$ cat src/rtl/rdft_add_sched.sv
// rdft_add_sched: round-robin scheduler sharing one registered complex adder among N requesters.
// Optional macro RDFT_SAT_EN: each lane saturates instead of wrapping on overflow.
module rdft_add_sched #(
    parameter int W  = 32,
    parameter int N  = 4,
    parameter int IW = $clog2(N)
) (
    input  logic            clk,
    input  logic            rst,
    input  logic [N-1:0]    req_valid,
    output logic [N-1:0]    req_ready,
    input  logic [N*W-1:0]  req_a,
    input  logic [N*W-1:0]  req_ja,
    input  logic [N*W-1:0]  req_b,
    input  logic [N*W-1:0]  req_jb,
    output logic            res_valid,
    input  logic            res_ready,
    output logic [W-1:0]    res_s,
    output logic [W-1:0]    res_js,
    output logic [IW-1:0]   res_id
);

    typedef enum logic {
        ST_EMPTY = 1'b0,
        ST_FULL  = 1'b1
    } state_t;

    state_t        r_state;
    state_t        w_state_nxt;
    logic [IW-1:0] r_rr_ptr;
    logic [W-1:0]  r_s;
    logic [W-1:0]  r_js;
    logic [IW-1:0] r_id;

    logic          w_grant_vld;
    logic [IW-1:0] w_grant_idx;
    logic [N-1:0]  w_grant;
    logic          w_slot_free;
    logic          w_accept;
    logic [IW-1:0] w_rr_nxt;
    logic [W-1:0]  w_sum_s;
    logic [W-1:0]  w_sum_js;

    logic [W-1:0]  w_a_arr  [N];
    logic [W-1:0]  w_ja_arr [N];
    logic [W-1:0]  w_b_arr  [N];
    logic [W-1:0]  w_jb_arr [N];

    // One lane of the adder; carry out is dropped unless saturation is built in.
    function automatic logic [W-1:0] lane_add(input logic [W-1:0] a, input logic [W-1:0] b);
`ifdef RDFT_SAT_EN
        logic [W:0] sum;
        sum = {a[W-1], a} + {b[W-1], b};
        if (sum[W] != sum[W-1]) begin
            lane_add = sum[W] ? {1'b1, {(W-1){1'b0}}} : {1'b0, {(W-1){1'b1}}};
        end else begin
            lane_add = sum[W-1:0];
        end
`else
        lane_add = a + b;
`endif
    endfunction

    // Unpack the flattened operand buses into per-requester lanes.
    always_comb begin
        for (int i = 0; i < N; i++) begin
            w_a_arr[i]  = req_a[i*W +: W];
            w_ja_arr[i] = req_ja[i*W +: W];
            w_b_arr[i]  = req_b[i*W +: W];
            w_jb_arr[i] = req_jb[i*W +: W];
        end
    end

    // Round-robin search: first valid requester at or above rr_ptr, wrapping at N.
    always_comb begin
        logic [IW:0] cand;
        w_grant_vld = 1'b0;
        w_grant_idx = '0;
        cand        = '0;
        for (int k = 0; k < N; k++) begin
            cand = {1'b0, r_rr_ptr} + (IW+1)'(k);
            if (cand >= (IW+1)'(N)) begin
                cand = cand - (IW+1)'(N);
            end else begin
                cand = cand;
            end
            if (!w_grant_vld && req_valid[cand[IW-1:0]]) begin
                w_grant_vld = 1'b1;
                w_grant_idx = cand[IW-1:0];
            end else begin
                w_grant_vld = w_grant_vld;
            end
        end
    end

    // One-hot grant and handshake; ready is held low while reset is asserted.
    always_comb begin
        for (int i = 0; i < N; i++) begin
            w_grant[i] = w_grant_vld && (w_grant_idx == IW'(i));
        end
        w_slot_free = (r_state == ST_EMPTY) || res_ready;
        req_ready   = w_grant & {N{w_slot_free & rst}};
        w_accept    = |req_ready;
        if (w_grant_idx == IW'(N-1)) begin
            w_rr_nxt = '0;
        end else begin
            w_rr_nxt = w_grant_idx + IW'(1);
        end
        w_sum_s  = lane_add(w_a_arr[w_grant_idx],  w_b_arr[w_grant_idx]);
        w_sum_js = lane_add(w_ja_arr[w_grant_idx], w_jb_arr[w_grant_idx]);
    end

    // Output-register occupancy: accept fills, drain without accept empties.
    always_comb begin
        w_state_nxt = r_state;
        case (r_state)
            ST_EMPTY: begin
                if (w_accept) begin
                    w_state_nxt = ST_FULL;
                end else begin
                    w_state_nxt = ST_EMPTY;
                end
            end
            ST_FULL: begin
                if (w_accept) begin
                    w_state_nxt = ST_FULL;
                end else if (res_ready) begin
                    w_state_nxt = ST_EMPTY;
                end else begin
                    w_state_nxt = ST_FULL;
                end
            end
            default: w_state_nxt = ST_EMPTY;
        endcase
    end

    // State register.
    always_ff @(posedge clk or negedge rst) begin
        if (!rst) begin
            r_state <= ST_EMPTY;
        end else begin
            r_state <= w_state_nxt;
        end
    end

    // Result payload and pointer; both change only on accept so data holds under backpressure.
    always_ff @(posedge clk or negedge rst) begin
        if (!rst) begin
            r_s      <= '0;
            r_js     <= '0;
            r_id     <= '0;
            r_rr_ptr <= '0;
        end else if (w_accept) begin
            r_s      <= w_sum_s;
            r_js     <= w_sum_js;
            r_id     <= w_grant_idx;
            r_rr_ptr <= w_rr_nxt;
        end
    end

    assign res_valid = (r_state == ST_FULL);
    assign res_s     = r_s;
    assign res_js    = r_js;
    assign res_id    = r_id;

endmodule

$ cat config.mk
export PLATFORM = ihp-sg13g2
export DESIGN_NAME = rdft_add_sched
export DESIGN_NICKNAME = d
export VERILOG_FILES = /design/src/rtl/rdft_add_sched.sv
export SDC_FILE = /design/constraint.sdc
export NUM_CORES = 1
export LEC_CHECK = 0
export BUFFER_PORTS_ARGS = -buffer_cell sg13g2_buf_2
export CAP_MARGIN = 40
export CORE_ASPECT_RATIO = 0.8
export CORE_MARGIN = 20
export CORE_UTILIZATION = 50
export DETAILED_ROUTE_END_ITERATION = 6
export PLACE_DENSITY = 0.87
export SLEW_MARGIN = 20
export SYNTH_ARGS = -nofsm -noshare
export SYNTH_HDL_FRONTEND = slang
export SYNTH_SLANG_ARGS = --single-unit
export TNS_END_PERCENT = 5
$ cat constraint.sdc
create_clock -name clk -period 9 [get_ports clk]
set_clock_uncertainty 0.05 [all_clocks]
set_input_delay 0.45 -clock clk [delete_from_list [all_inputs] [get_ports clk]]
set_output_delay 0.45 -clock clk [all_outputs]
set_load 0.02 [all_outputs]
# Yosys cells after proc, flatten, opt, wreduce, memory -nomap -nowiden
# Index checks and enable logic that the tools add are counted.
[classes]
n_mux = 37
n_div = 0
n_lt_le_gt_ge = 9
addsub = 10
shifts = 0
bitwise = 4
eq_ne = 3
n_mul = 0
reduce_logical = 13
[op_table]
columns = ["cell", "n"]
rows = [
  ["32-bit binary-select mux with 2-bit select", 4],
  ["32-bit 2-to-1 mux", 8],
  ["32-bit adder", 2],
  ["2-bit 2-to-1 mux", 9],
  ["3-bit >= comparator (second input constant)", 4],
  ["2-bit by 3-bit less-than comparator with 1-bit output (second input constant)", 4],
  ["1-bit 2-to-1 mux", 11],
  ["1-bit binary-select mux with 2-bit select", 4],
  ["2-bit by 1-bit subtractor with 2-bit output (second input constant)", 4],
  ["1-bit logical AND", 7],
  ["2-bit by 2-bit adder with 3-bit output (second input constant)", 2],
  ["4-bit bitwise AND", 1],
  ["2-bit equality test (second input constant)", 2],
  ["4-bit OR reduction", 1],
  ["2-bit by 1-bit adder with 3-bit output (second input constant)", 1],
  ["2-bit by 3-bit >= comparator with 1-bit output (second input constant)", 1],
  ["1-bit zero test", 3],
  ["2-bit NOT with 3-bit output", 1],
  ["2-bit by 1-bit adder with 2-bit output (second input constant)", 1],
  ["2-bit by 1-bit equality test with 1-bit output (second input constant)", 1],
  ["2-bit zero test", 1],
  ["1-bit case mux with 2 select lines", 1],
  ["1-bit bitwise AND", 1],
  ["1-bit logical OR", 1],
  ["1-bit NOT", 1],
]
[word_totals]
n_memories = 0
mem_bits_rw = 0
output_inout_bits = 71
word_cells = 81
register_bits = 69
inputBits = 519
romBits = 0
latch_bits = 0

# Depth between registers and ports, before layout
# Gate-level depths: netlist (run 1).
[depth]
depth_word = 20
depth_mapped = 24
ltp_nobuf = 17

# Worst setup path before layout (run 1)
# OpenSTA, ideal clock, no wires.
[synth_path]
kind = "input to output"
start = "input req_valid[2]"
end = "output req_ready[1]"
arrival_ns = 2.767
required_time_ns = 8.500
slack_ns = 5.733
path_buffers = 11
path_stages = 16
path_cell_list = "nor2b_1 a21o_1 a221oi_1 buf_4 buf_16 buf_16 buf_16 buf_8 buf_4 buf_4 buf_4 buf_4 buf_2 buf_2 inv_1 nor3_1"
[synth_between]
elab_chain_cells = 15
elab_cells_between_ends = 25
classes_between = "eq/ne: 1; mux: 16; bitwise: 1; reduce/logical: 7"
[synth_rtl]
columns = ["element", "line", "text"]
rows = [
  ["from (decl)", "10", "input logic [N-1:0] req_valid,"],
  ["1-bit binary-select mux with 2-bit select", "87", "if (!w_grant_vld && req_valid[cand[IW-1:0]]) begin"],
  ["1-bit 2-to-1 mux (implied by the code)", "87", ""],
  ["1-bit 2-to-1 mux", "87", ""],
  ["1-bit zero test", "87", ""],
  ["1-bit logical AND", "87", ""],
  ["1-bit 2-to-1 mux", "87", ""],
  ["1-bit zero test", "87", ""],
  ["1-bit logical AND", "87", ""],
  ["1-bit 2-to-1 mux", "87", ""],
  ["1-bit zero test", "87", ""],
  ["1-bit logical AND", "87", ""],
  ["2-bit 2-to-1 mux", "87", ""],
  ["2-bit by 1-bit equality test with 1-bit output", "99", "w_grant[i] = w_grant_vld && (w_grant_idx == IW'(i));"],
  ["1-bit logical AND (*)", "99", ""],
  ["4-bit bitwise AND (*)", "102", "req_ready = w_grant & {N{w_slot_free & rst}};"],
  ["to (decl)", "11", "output logic [N-1:0] req_ready,"],
]
# Mark *: on every way between the ends. The rest lies on a longest branch, timed or not. The select of a mux whose other input is x is not followed.

# Final worst setup path (run 1)
[layout_path]
start = "input req_valid[2]"
end = "register r_s[29] (netlist: res_s[29])"
[layout_between]
elab_chain_cells = 17
elab_cells_between_ends = 40
classes_between = "add/sub: 1; eq/ne: 3; mux: 22; bitwise: 2; reduce/logical: 12"
[layout_rtl]
columns = ["element", "line", "text"]
rows = [
  ["1-bit binary-select mux with 2-bit select", "87", ""],
  ["1-bit 2-to-1 mux (implied by the code)", "87", ""],
  ["1-bit 2-to-1 mux", "87", ""],
  ["1-bit zero test", "87", ""],
  ["1-bit logical AND", "87", ""],
  ["1-bit 2-to-1 mux", "87", ""],
  ["1-bit zero test", "87", ""],
  ["1-bit logical AND", "87", ""],
  ["1-bit 2-to-1 mux", "87", ""],
  ["1-bit zero test", "87", ""],
  ["1-bit logical AND", "87", ""],
  ["2-bit 2-to-1 mux", "87", ""],
  ["2-bit NOT with 3-bit output (implied by the code)", "109", "w_sum_s = lane_add(w_a_arr[w_grant_idx], w_b_arr[w_grant_idx]);"],
  ["32-bit binary-select mux with 2-bit select", "109", ""],
  ["32-bit 2-to-1 mux (implied by the code) (2 in a row)", "109", ""],
  ["32-bit adder", "60", "lane_add = a + b;"],
  ["to (signal assigned)", "154", "r_s <= w_sum_s;"],
  ["to (decl)", "31", "logic [W-1:0] r_s;"],
]
# Several ways; a longest one is shown, not always the timed one. The select of a mux whose other input is x is not followed.
# A chain may end at the register's enable or synchronous reset.

==> out/metrics.cfg, run 1 <==
[sta]
finalCritPeriodShare=0.477
layout_min_cycle_time_ps=4300
tns_ps=0
worst_slew_pin_slew_ps=410
drv_fanout=1
fin_ws_ps=4700
setup_violations=0
clock.fmax_ghz=0.233
slew_headroom=0.837
grt_setup_unrepaired=no
drv_slew=0
finalHoldViolations=0

[floorplanning]
coreArea_um2=30800
io_pins=590
start_util=0.515
rows=41
die_area_um2=47700
dieHeight_um=199
die_x_um=239
n_tap_cell=0

[worst_setup_path]
startpoint=req_valid[2]
critPathKind=in -> reg
arrival_ps=4410
required_ps=9120
rr_startpoint=r_rr_ptr[0]
cp-end-kind=register
cp_max_fo=8
startpoint_type=input port

[synth]
synth.distinct_cells=34
synth_top_area_frac=0.320
syn_area_um2=15900
avgSynthCellArea_um2=17.1
synthCells=928
synth_comb_area_leader=multiplexers
synth_fp_nets=1447
synth_seq_cells=69
synth_mux_area_frac=0.328
synth_compound_area_frac=0.128
synth-seq-area-share=0.213
synth_xor_area_frac=0.113
synth_simple_gate_area_share=0.151
yosysTopAreaCell=mux4_1
synthTopCellsByArea=mux4_1 32%, dfrbpq_1 21%, xnor2_1 8.1%
ys_warn_count=1

[layout]
fillers=1428
nets=2073
syn_to_final_growth_pct=37.1
drive_gt1_frac=0.390
layout_common_cells=589 x buf_2, 133 x mux4_1, 114 x nand2_1
antennaDiodeCount=0
multi_input_area_um2=11400
seqCellArea_um2=3380
final_common_cell=buf_2

[route]
vias_per_cell=6.30
firstDrtPassIters=4
avgRoutedWirePerCell_um=36.0
top_layer_used=Metal5
wl_metal3_mm=25.2
metal2Wirelength_mm=28.3
first_iter_violations=704
wl_metal4_mm=2.67
drc=0
antenna_left=0
dr_total_vias=9844
drt-total-wl_mm=56.2

[power_and_ir_drop]
p_leak_nw=741
comb_power_share=0.663
switching_share=0.390
pwr-share-seq=0.216
p_total_mw=3.16
p_clk_frac=0.122
peakVddDrop_uv=2860
powerDensity_nw_per_um2=145
p_int_mw=1.92
switchingPower_mw=1.23

[placed_design]
gp_congestion=0.659
hpwl_mm=50.3
numPortBuffers=589
dp_slack_ps=4440

[grt]
grt_overflow=0
grt_max_degree=17
grt_pass1_vias=10100
gr-usage-all-layers=0.150
grt_pass1_wl_mm=80.0
antenna_found_initial=0

[clock_network]
h-tree-depth=4
insertion_delay_ps=300
ctsHoldBuffers=0
postCtsSetupRepairBufs=0
clk_pin_slew_ps=30
clock_sinks=69
tritoncts=done
cts_inserted_buffers=17
cts_resized=0
cts_root_buf=buf_8
cts_buffer_depth=2

[outcome]
status=finished, violations left
violations=fanout limit

[run]
max_cap_viol_count=0

[worst_hold_path]
min_from=res_js[7]
hold_class=reg -> reg

-- worst paths after layout --
path                        endpoint  slack (ps)  cells past startpoint
setup / recovery           res_s[29]        4700                     22
setup reg to reg           res_s[29]        4750                     21
min in group asynchronous  res_s[23]         340                      1
hold / removal             res_js[7]         230                      2
max in group asynchronous  res_js[6]        7500                      5
hold reg to reg            res_js[7]         230                      2
-- synthesized netlist by cell type --
library cell / count
a21o_1: 20
a21oi_1: 40
a21oi_2: 2
a221oi_1: 23
a22oi_1: 7
and2_1: 19
and3_1: 5
and4_1: 1
buf_1: 24
buf_16: 4
buf_2: 9
buf_4: 13
buf_8: 8
dfrbpq_1: 69
inv_1: 45
mux2_1: 7
mux4_1: 133
nand2_1: 114
nand2b_1: 7
nand3_1: 13
nand3b_1: 4
nand4_1: 2
nor2_1: 72
nor2b_1: 9
nor3_1: 22
nor3_2: 1
nor4_1: 2
nor4_2: 1
o21ai_1: 107
or2_1: 18
or3_1: 2
or4_1: 1
xnor2_1: 89
xor2_1: 35
-- power groups by stage --
| stage | sequential [mW] | clock [mW] | combinational (mW) |
|---|---|---|---|
| finish | 0.681 | 0.385 | 2.09 |
| floorplan | 0.749 | 0 | 1.55 |
| global route | 0.691 | 0.404 | 2.24 |
| global placement | 0.680 | 0 | 2.01 |
| detailed placement | 0.683 | 0 | 2.06 |
| CTS | 0.681 | 0.388 | 2.08 |
-- area by class of cell --
| cell class | instances | area share |
|---|---|---|
| Clock buffer | 17 | 0.0345 |
| Clock inverter | 11 | 0.00275 |
| Multi-Input combinational cell | 756 | 0.525 |
| Sequential cell | 69 | 0.155 |
| Timing Repair Buffer | 665 | 0.271 |
| Inverter | 45 | 0.0113 |
-- through the flow --
| stage | hold slack, ps | utilization | area [um^2] | cells |
|---|---|---|---|---|
| 6_report | 233 | 0.706 | 21700 | 1563 |
| 5_1_grt | 250 | 0.706 | 21700 | 1563 |
| 4_1_cts | 235 | 0.706 | 21700 | 1563 |
| 3_5_place_dp | 227 | 0.680 | 20900 | 1535 |
| 3_3_place_gp | 221 | 0.680 | 20900 | 1535 |
| 2_1_floorplan | 239 | - | 15900 | 928 |
-- sequential cells by signal, indices dropped and copies added (netlist names) --
signal,flops
res_js,32
res_s,32
r_rr_ptr,2
res_id,2
res_valid,1
-- kinds of logic after synthesis --
logic type / Yosys count
AND/OR/NAND/NOR: 293
XOR/XNOR: 124
AO/OA/AOI/OAI: 199
buffers and inverters: 103
flip-flops: 69
multiplexers: 140
-- critical path, cell delays in order --
cell and delay [ps]:
buf_2 80, nor2b_1 70, a21o_1 100, a221oi_1 240
buf_1 320, buf_1 310, buf_1 370, buf_1 360
mux4_1 280, o21ai_1 80, a221oi_1 200, o21ai_1 90
a221oi_1 180, and3_1 160, o21ai_1 70, a21o_1 200
o21ai_1 140, a21oi_2 150, o21ai_1 240, o21ai_1 110
xnor2_1 110, o21ai_1 80
-- per-layer routing --
layer / up-vias / global-route usage
Metal5: - / 0
Metal4: 8 / 0.00613
Metal3: 385 / 0.243
Metal2: 4557 / 0.364
Metal1: 4894 / -
Power figures use the tool's default switching activity.
==> run 2, diff against run 1 <==
CORE_UTILIZATION = 43   (was 50)
PLACE_DENSITY = 0.79   (was 0.87)
clock period = 3.5 ns   (was 9 ns; I/O delays follow)
==> run 2 against run 1 <==
Net effect: the run still ends with fanout limit unresolved; clock power grew to 2.6 times the previous value; hold slack lost 190 ps; first-iteration DRC count decreased by 11%; combinational power rose to 2.7 times the previous value.
==> out/metrics.cfg, run 2 (same netlist as run 1, synthesis figures left out) <==
[floorplanning]
die_x_um=255
coreArea_um2=35600
die_area_um2=53900
n_tap_cell=0
dieHeight_um=212
start_util=0.445
rows=44
io_pins=590

[layout]
syn_to_final_growth_pct=40.9
nets=2119
antennaDiodeCount=0
drive_gt1_frac=0.402
multi_input_area_um2=11400
fillers=1819
seqCellArea_um2=3380
fin_area_um2=22300
layout_common_cells=606 x buf_2, 133 x mux4_1, 114 x nand2_1
final_common_cell=buf_2

[route]
top_layer_used=Metal4
vias_per_cell=6.06
firstDrtPassIters=5
drt-total-wl_mm=56.4
antenna_left=0
drc=0
first_iter_violations=626
avgRoutedWirePerCell_um=35.1
wl_metal3_mm=25.3
metal2Wirelength_mm=29.6
wl_metal4_mm=1.58
dr_total_vias=9755

[power_and_ir_drop]
p_leak_nw=1010
peakVddDrop_uv=5570
powerDensity_nw_per_um2=372

[clock_network]
cts_inserted_buffers=17
clock_sinks=69
cts_root_buf=buf_8
clk_pin_slew_ps=30
h-tree-depth=4
tritoncts=done
cts_buffer_depth=2
ctsHoldBuffers=0
insertion_delay_ps=290

[sta]
worst_slew_pin_slew_ps=384
finalHoldViolations=0
slew_headroom=0.847
grt_setup_unrepaired=yes
layout_min_cycle_time_ps=3430
drv_fanout=1
drv_slew=0
tns_ps=0
setup_violations=0
finalCritPeriodShare=0.981
clock.fmax_ghz=0.291

[outcome]
violations=fanout limit
status=finished, violations left

[placed_design]
numPortBuffers=589
hpwl_mm=50.3
placed_cell_area_um2=21400
gp_congestion=0.662

[grt]
grt_overflow=0
gr-usage-all-layers=0.132
antenna_found_initial=0
grt_pass1_wl_mm=79.5
grt_max_degree=17
grt_pass1_vias=9966

[worst_setup_path]
r2r_slack_ps=70
arrival_ps=3550
cp-end-kind=register
critPathKind=reg -> reg
required_ps=3620
cp_max_fo=8
startpoint_type=register

[worst_hold_path]
hold_class=in -> reg

[run]
max_cap_viol_count=0

==> run 2: cell count changes in the layout (fill, tap and decap cells not counted), sizes merged <==
cell / before / now
buf: 682 / 728
==> run 2: stage by stage <==
stage	setup slack, ps	instances	power [mW]	utilization	hold slack (ps)
floorplan	551	928	5.92	-	222
global route	-68.4	1609	8.80	0.627	16.6
detailed placement	-159	1566	7.19	0.600	225
finish	66.9	1609	8.31	0.627	43.4
CTS	10.6	1595	8.23	0.623	21.6
global placement	-70.6	1565	7.08	0.600	221
==> run 2: repair_timing <==
action | CTS | global route
setup endpoints to repair | 2 | 18
gates resized for setup | 0 | 14
setup buffers | 1 | 14
pin swaps | 1 | 24
cloned | 0 | 0
==> run 2: worst paths after layout <==
path	startpoint	end	depth (start not counted)
max in group asynchronous	rst	res_s[5]	5
min reg2reg	res_js[6]	res_js[6]	2
max reg2reg	r_rr_ptr[0]	res_s[29]	22
min	res_ready	res_valid	3
min in group asynchronous	rst	res_js[30]	1
max	r_rr_ptr[0]	res_s[29]	22
==> run 2: layer usage <==
| metal | global-route usage | up-vias |
|---|---|---|
| Metal5 | 0 | - |
| Metal4 | 0.000808 | 0 |
| Metal3 | 0.215 | 252 |
| Metal2 | 0.321 | 4525 |
| Metal1 | - | 4978 |
==> run 2: final cells by class <==
type                       instances  share of cell area
inverter                          45              0.0110
clock buffer                      17              0.0335
multi-input combinational        756               0.512
sequential                        69               0.151
timing repair buffer             711               0.289
clock inverter                    11             0.00268
==> run 2: critical path: stages (launching register included) <==
cell and delay, ps:
dfrbpq_1 190, nor2b_1 40, a21o_1 100, a221oi_1 230, buf_8 160, buf_1 130, buf_8 130, buf_8 100
buf_1 200, mux4_1 350, nand2_1 70, o21ai_1 90, a21o_1 160, a221oi_1 260, o21ai_1 140, a21o_2 180
o21ai_1 120, a21oi_2 120, o21ai_1 110, buf_2 110, o21ai_1 70, xnor2_1 110, o21ai_1 90
==> run 2: power by group <==
part	internal [mW]	total, mW	switching (mW)
Combinational	2.79	5.58	2.79
Sequential	1.62	1.74	0.127
Clock	0.693	0.990	0.297
Total	5.10	8.31	3.21
==> run 3, diff against run 2 <==
CORE_MARGIN = not set   (was 20)
CORE_UTILIZATION = 48   (was 43)
PLACE_DENSITY = 0.84   (was 0.79)
clock period = 3.49 ns   (was 3.5 ns; I/O delays follow)
==> run 3 against run 2 <==
Net effect: the flow still finishes with violations (fanout limit); non-clock buffer count is 4 lower; clock-buffer cell count did not move; power increased by 0.60%; sequential share of layout area barely moved; register-to-register slack better by 120 ps; critical endpoint is now res_js[30]; via count grew 2.2%; highest routed layer is now Metal5; hold slack got worse by 7.2 ps; core utilization is 6.6 points higher; die area down 13%; cell count shrank 0.25%; combinational power increased by 0.9%.
==> out/metrics.cfg, run 3 (same netlist as run 1, synthesis figures left out) <==
[outcome]
status=finished, violations left
violations=fanout limit

[grt]
antenna_found_initial=0
grt_pass1_wl_mm=75.6
grt_pass1_vias=9893
grt_max_degree=17
grt_overflow=0
gr-usage-all-layers=0.140

[sta]
worst_slew_pin_slew_ps=377
grt_setup_unrepaired=yes
finalHoldViolations=0
finalCritPeriodShare=0.946
slew_headroom=0.850
tns_ps=0
drv_slew=0
setup_violations=0
clock.fmax_ghz=0.303
drv_fanout=1
fin_ws_ps=188
layout_min_cycle_time_ps=3300

[route]
dr_total_vias=9965
firstDrtPassIters=5
avgRoutedWirePerCell_um=33.0
first_iter_violations=605
vias_per_cell=6.21
drc=0
antenna_left=0
drt-total-wl_mm=53.0

[layout]
instances_no_fill=1605
fillers=1526
antennaDiodeCount=0
drive_gt1_frac=0.403
layout_common_cells=601 x buf_2, 133 x mux4_1, 114 x nand2_1
final_common_cell=buf_2
nets=2115
final_util=0.694
syn_to_final_growth_pct=40.6

[placed_design]
gp_congestion=0.660
place_inst=1548
dp_slack_ps=-86.1
numPortBuffers=589
hpwl_mm=47.0

[worst_setup_path]
startpoint_type=register
cp_max_fo=7
critPathKind=reg -> reg
required_ps=3620
arrival_ps=3430
cp-end-kind=register

[floorplanning]
die_x_um=238
rows=42
die_area_um2=47100
dieHeight_um=198
start_util=0.493
n_tap_cell=0
coreArea_um2=32200
io_pins=590

[clock_network]
insertion_delay_ps=290
h-tree-depth=4
tritoncts=done
clock_sinks=69
cts_buffer_depth=2
ctsHoldBuffers=0
cts_root_buf=buf_8
clk_pin_slew_ps=30
cts_inserted_buffers=17

[worst_hold_path]
hold_class=in -> reg

[power_and_ir_drop]
p_leak_nw=794
powerDensity_nw_per_um2=375
p_total_mw=8.36
peakVddDrop_uv=8740

[run]
max_cap_viol_count=0

run 3: worst paths after layout:
path	startpoint	cells past startpoint	slack (ps)	to
setup / recovery	r_rr_ptr[0]	22	190	res_js[30]
hold reg to reg	res_js[28]	2	230	res_js[28]
setup reg to reg	r_rr_ptr[0]	22	190	res_js[30]
hold / removal	res_ready	3	40	res_valid
max in group asynchronous	rst	5	2300	res_js[4]
min in group asynchronous	rst	1	80	res_id[0]
run 3: cell type report:
type / instances / area, um^2 / share of cell area
clock inverters: 11 / 59.9 / 0.00268
inverters: 45 / 245 / 0.0110
repair buffers: 707 / 6420 / 0.288
multi-input cells: 756 / 11500 / 0.514
clock buffers: 17 / 749 / 0.0336
flip-flops and latches: 69 / 3380 / 0.152
run 3: worst max-delay path: stages (launching register included):
cell and delay, ps:
dfrbpq_1 200, nor2b_1 50, a21o_1 100, a221oi_1 150, buf_2 130, buf_8 90, buf_1 280, mux4_1 380
nand2_1 70, a21oi_1 80, nor4_1 200, and3_1 160, a221oi_1 70, buf_2 110, a21oi_2 120, a221oi_1 110
or4_1 240, buf_2 110, o21ai_1 40, nand3_1 110, and3_1 130, xnor2_1 90, mux2_1 110
run 3: stage by stage:
step           hold slack, ps  area (um^2)
3_5_place_dp              226        21200
4_1_cts                  12.0        22000
6_report                 36.2        22300
5_1_grt                  15.8        22300
2_1_floorplan             222        15900
3_3_place_gp              220        21200
run 3: per-layer routing:
metal	wire, um	share of wire	global-route usage	vias to the layer above
Metal5	66	0.0012	0	-
Metal4	1930	0.036	0.00410	10
Metal3	22900	0.43	0.221	323
Metal1	-	-	-	4974
Metal2	28100	0.53	0.352	4658
run 3: what timing repair did:
action	4_1_cts	5_1_grt
pin swaps	1	18
gates resized for setup	1	15
gates cloned	0	0
setup buffers	1	28
hold endpoints to repair	0	0
setup endpoints to repair	2	14
run 3: power by group:
group          total [mW]  switching [mW]  internal (mW)
clock network       0.987           0.292          0.694
logic                5.63            2.82           2.81
registers            1.75           0.126           1.62
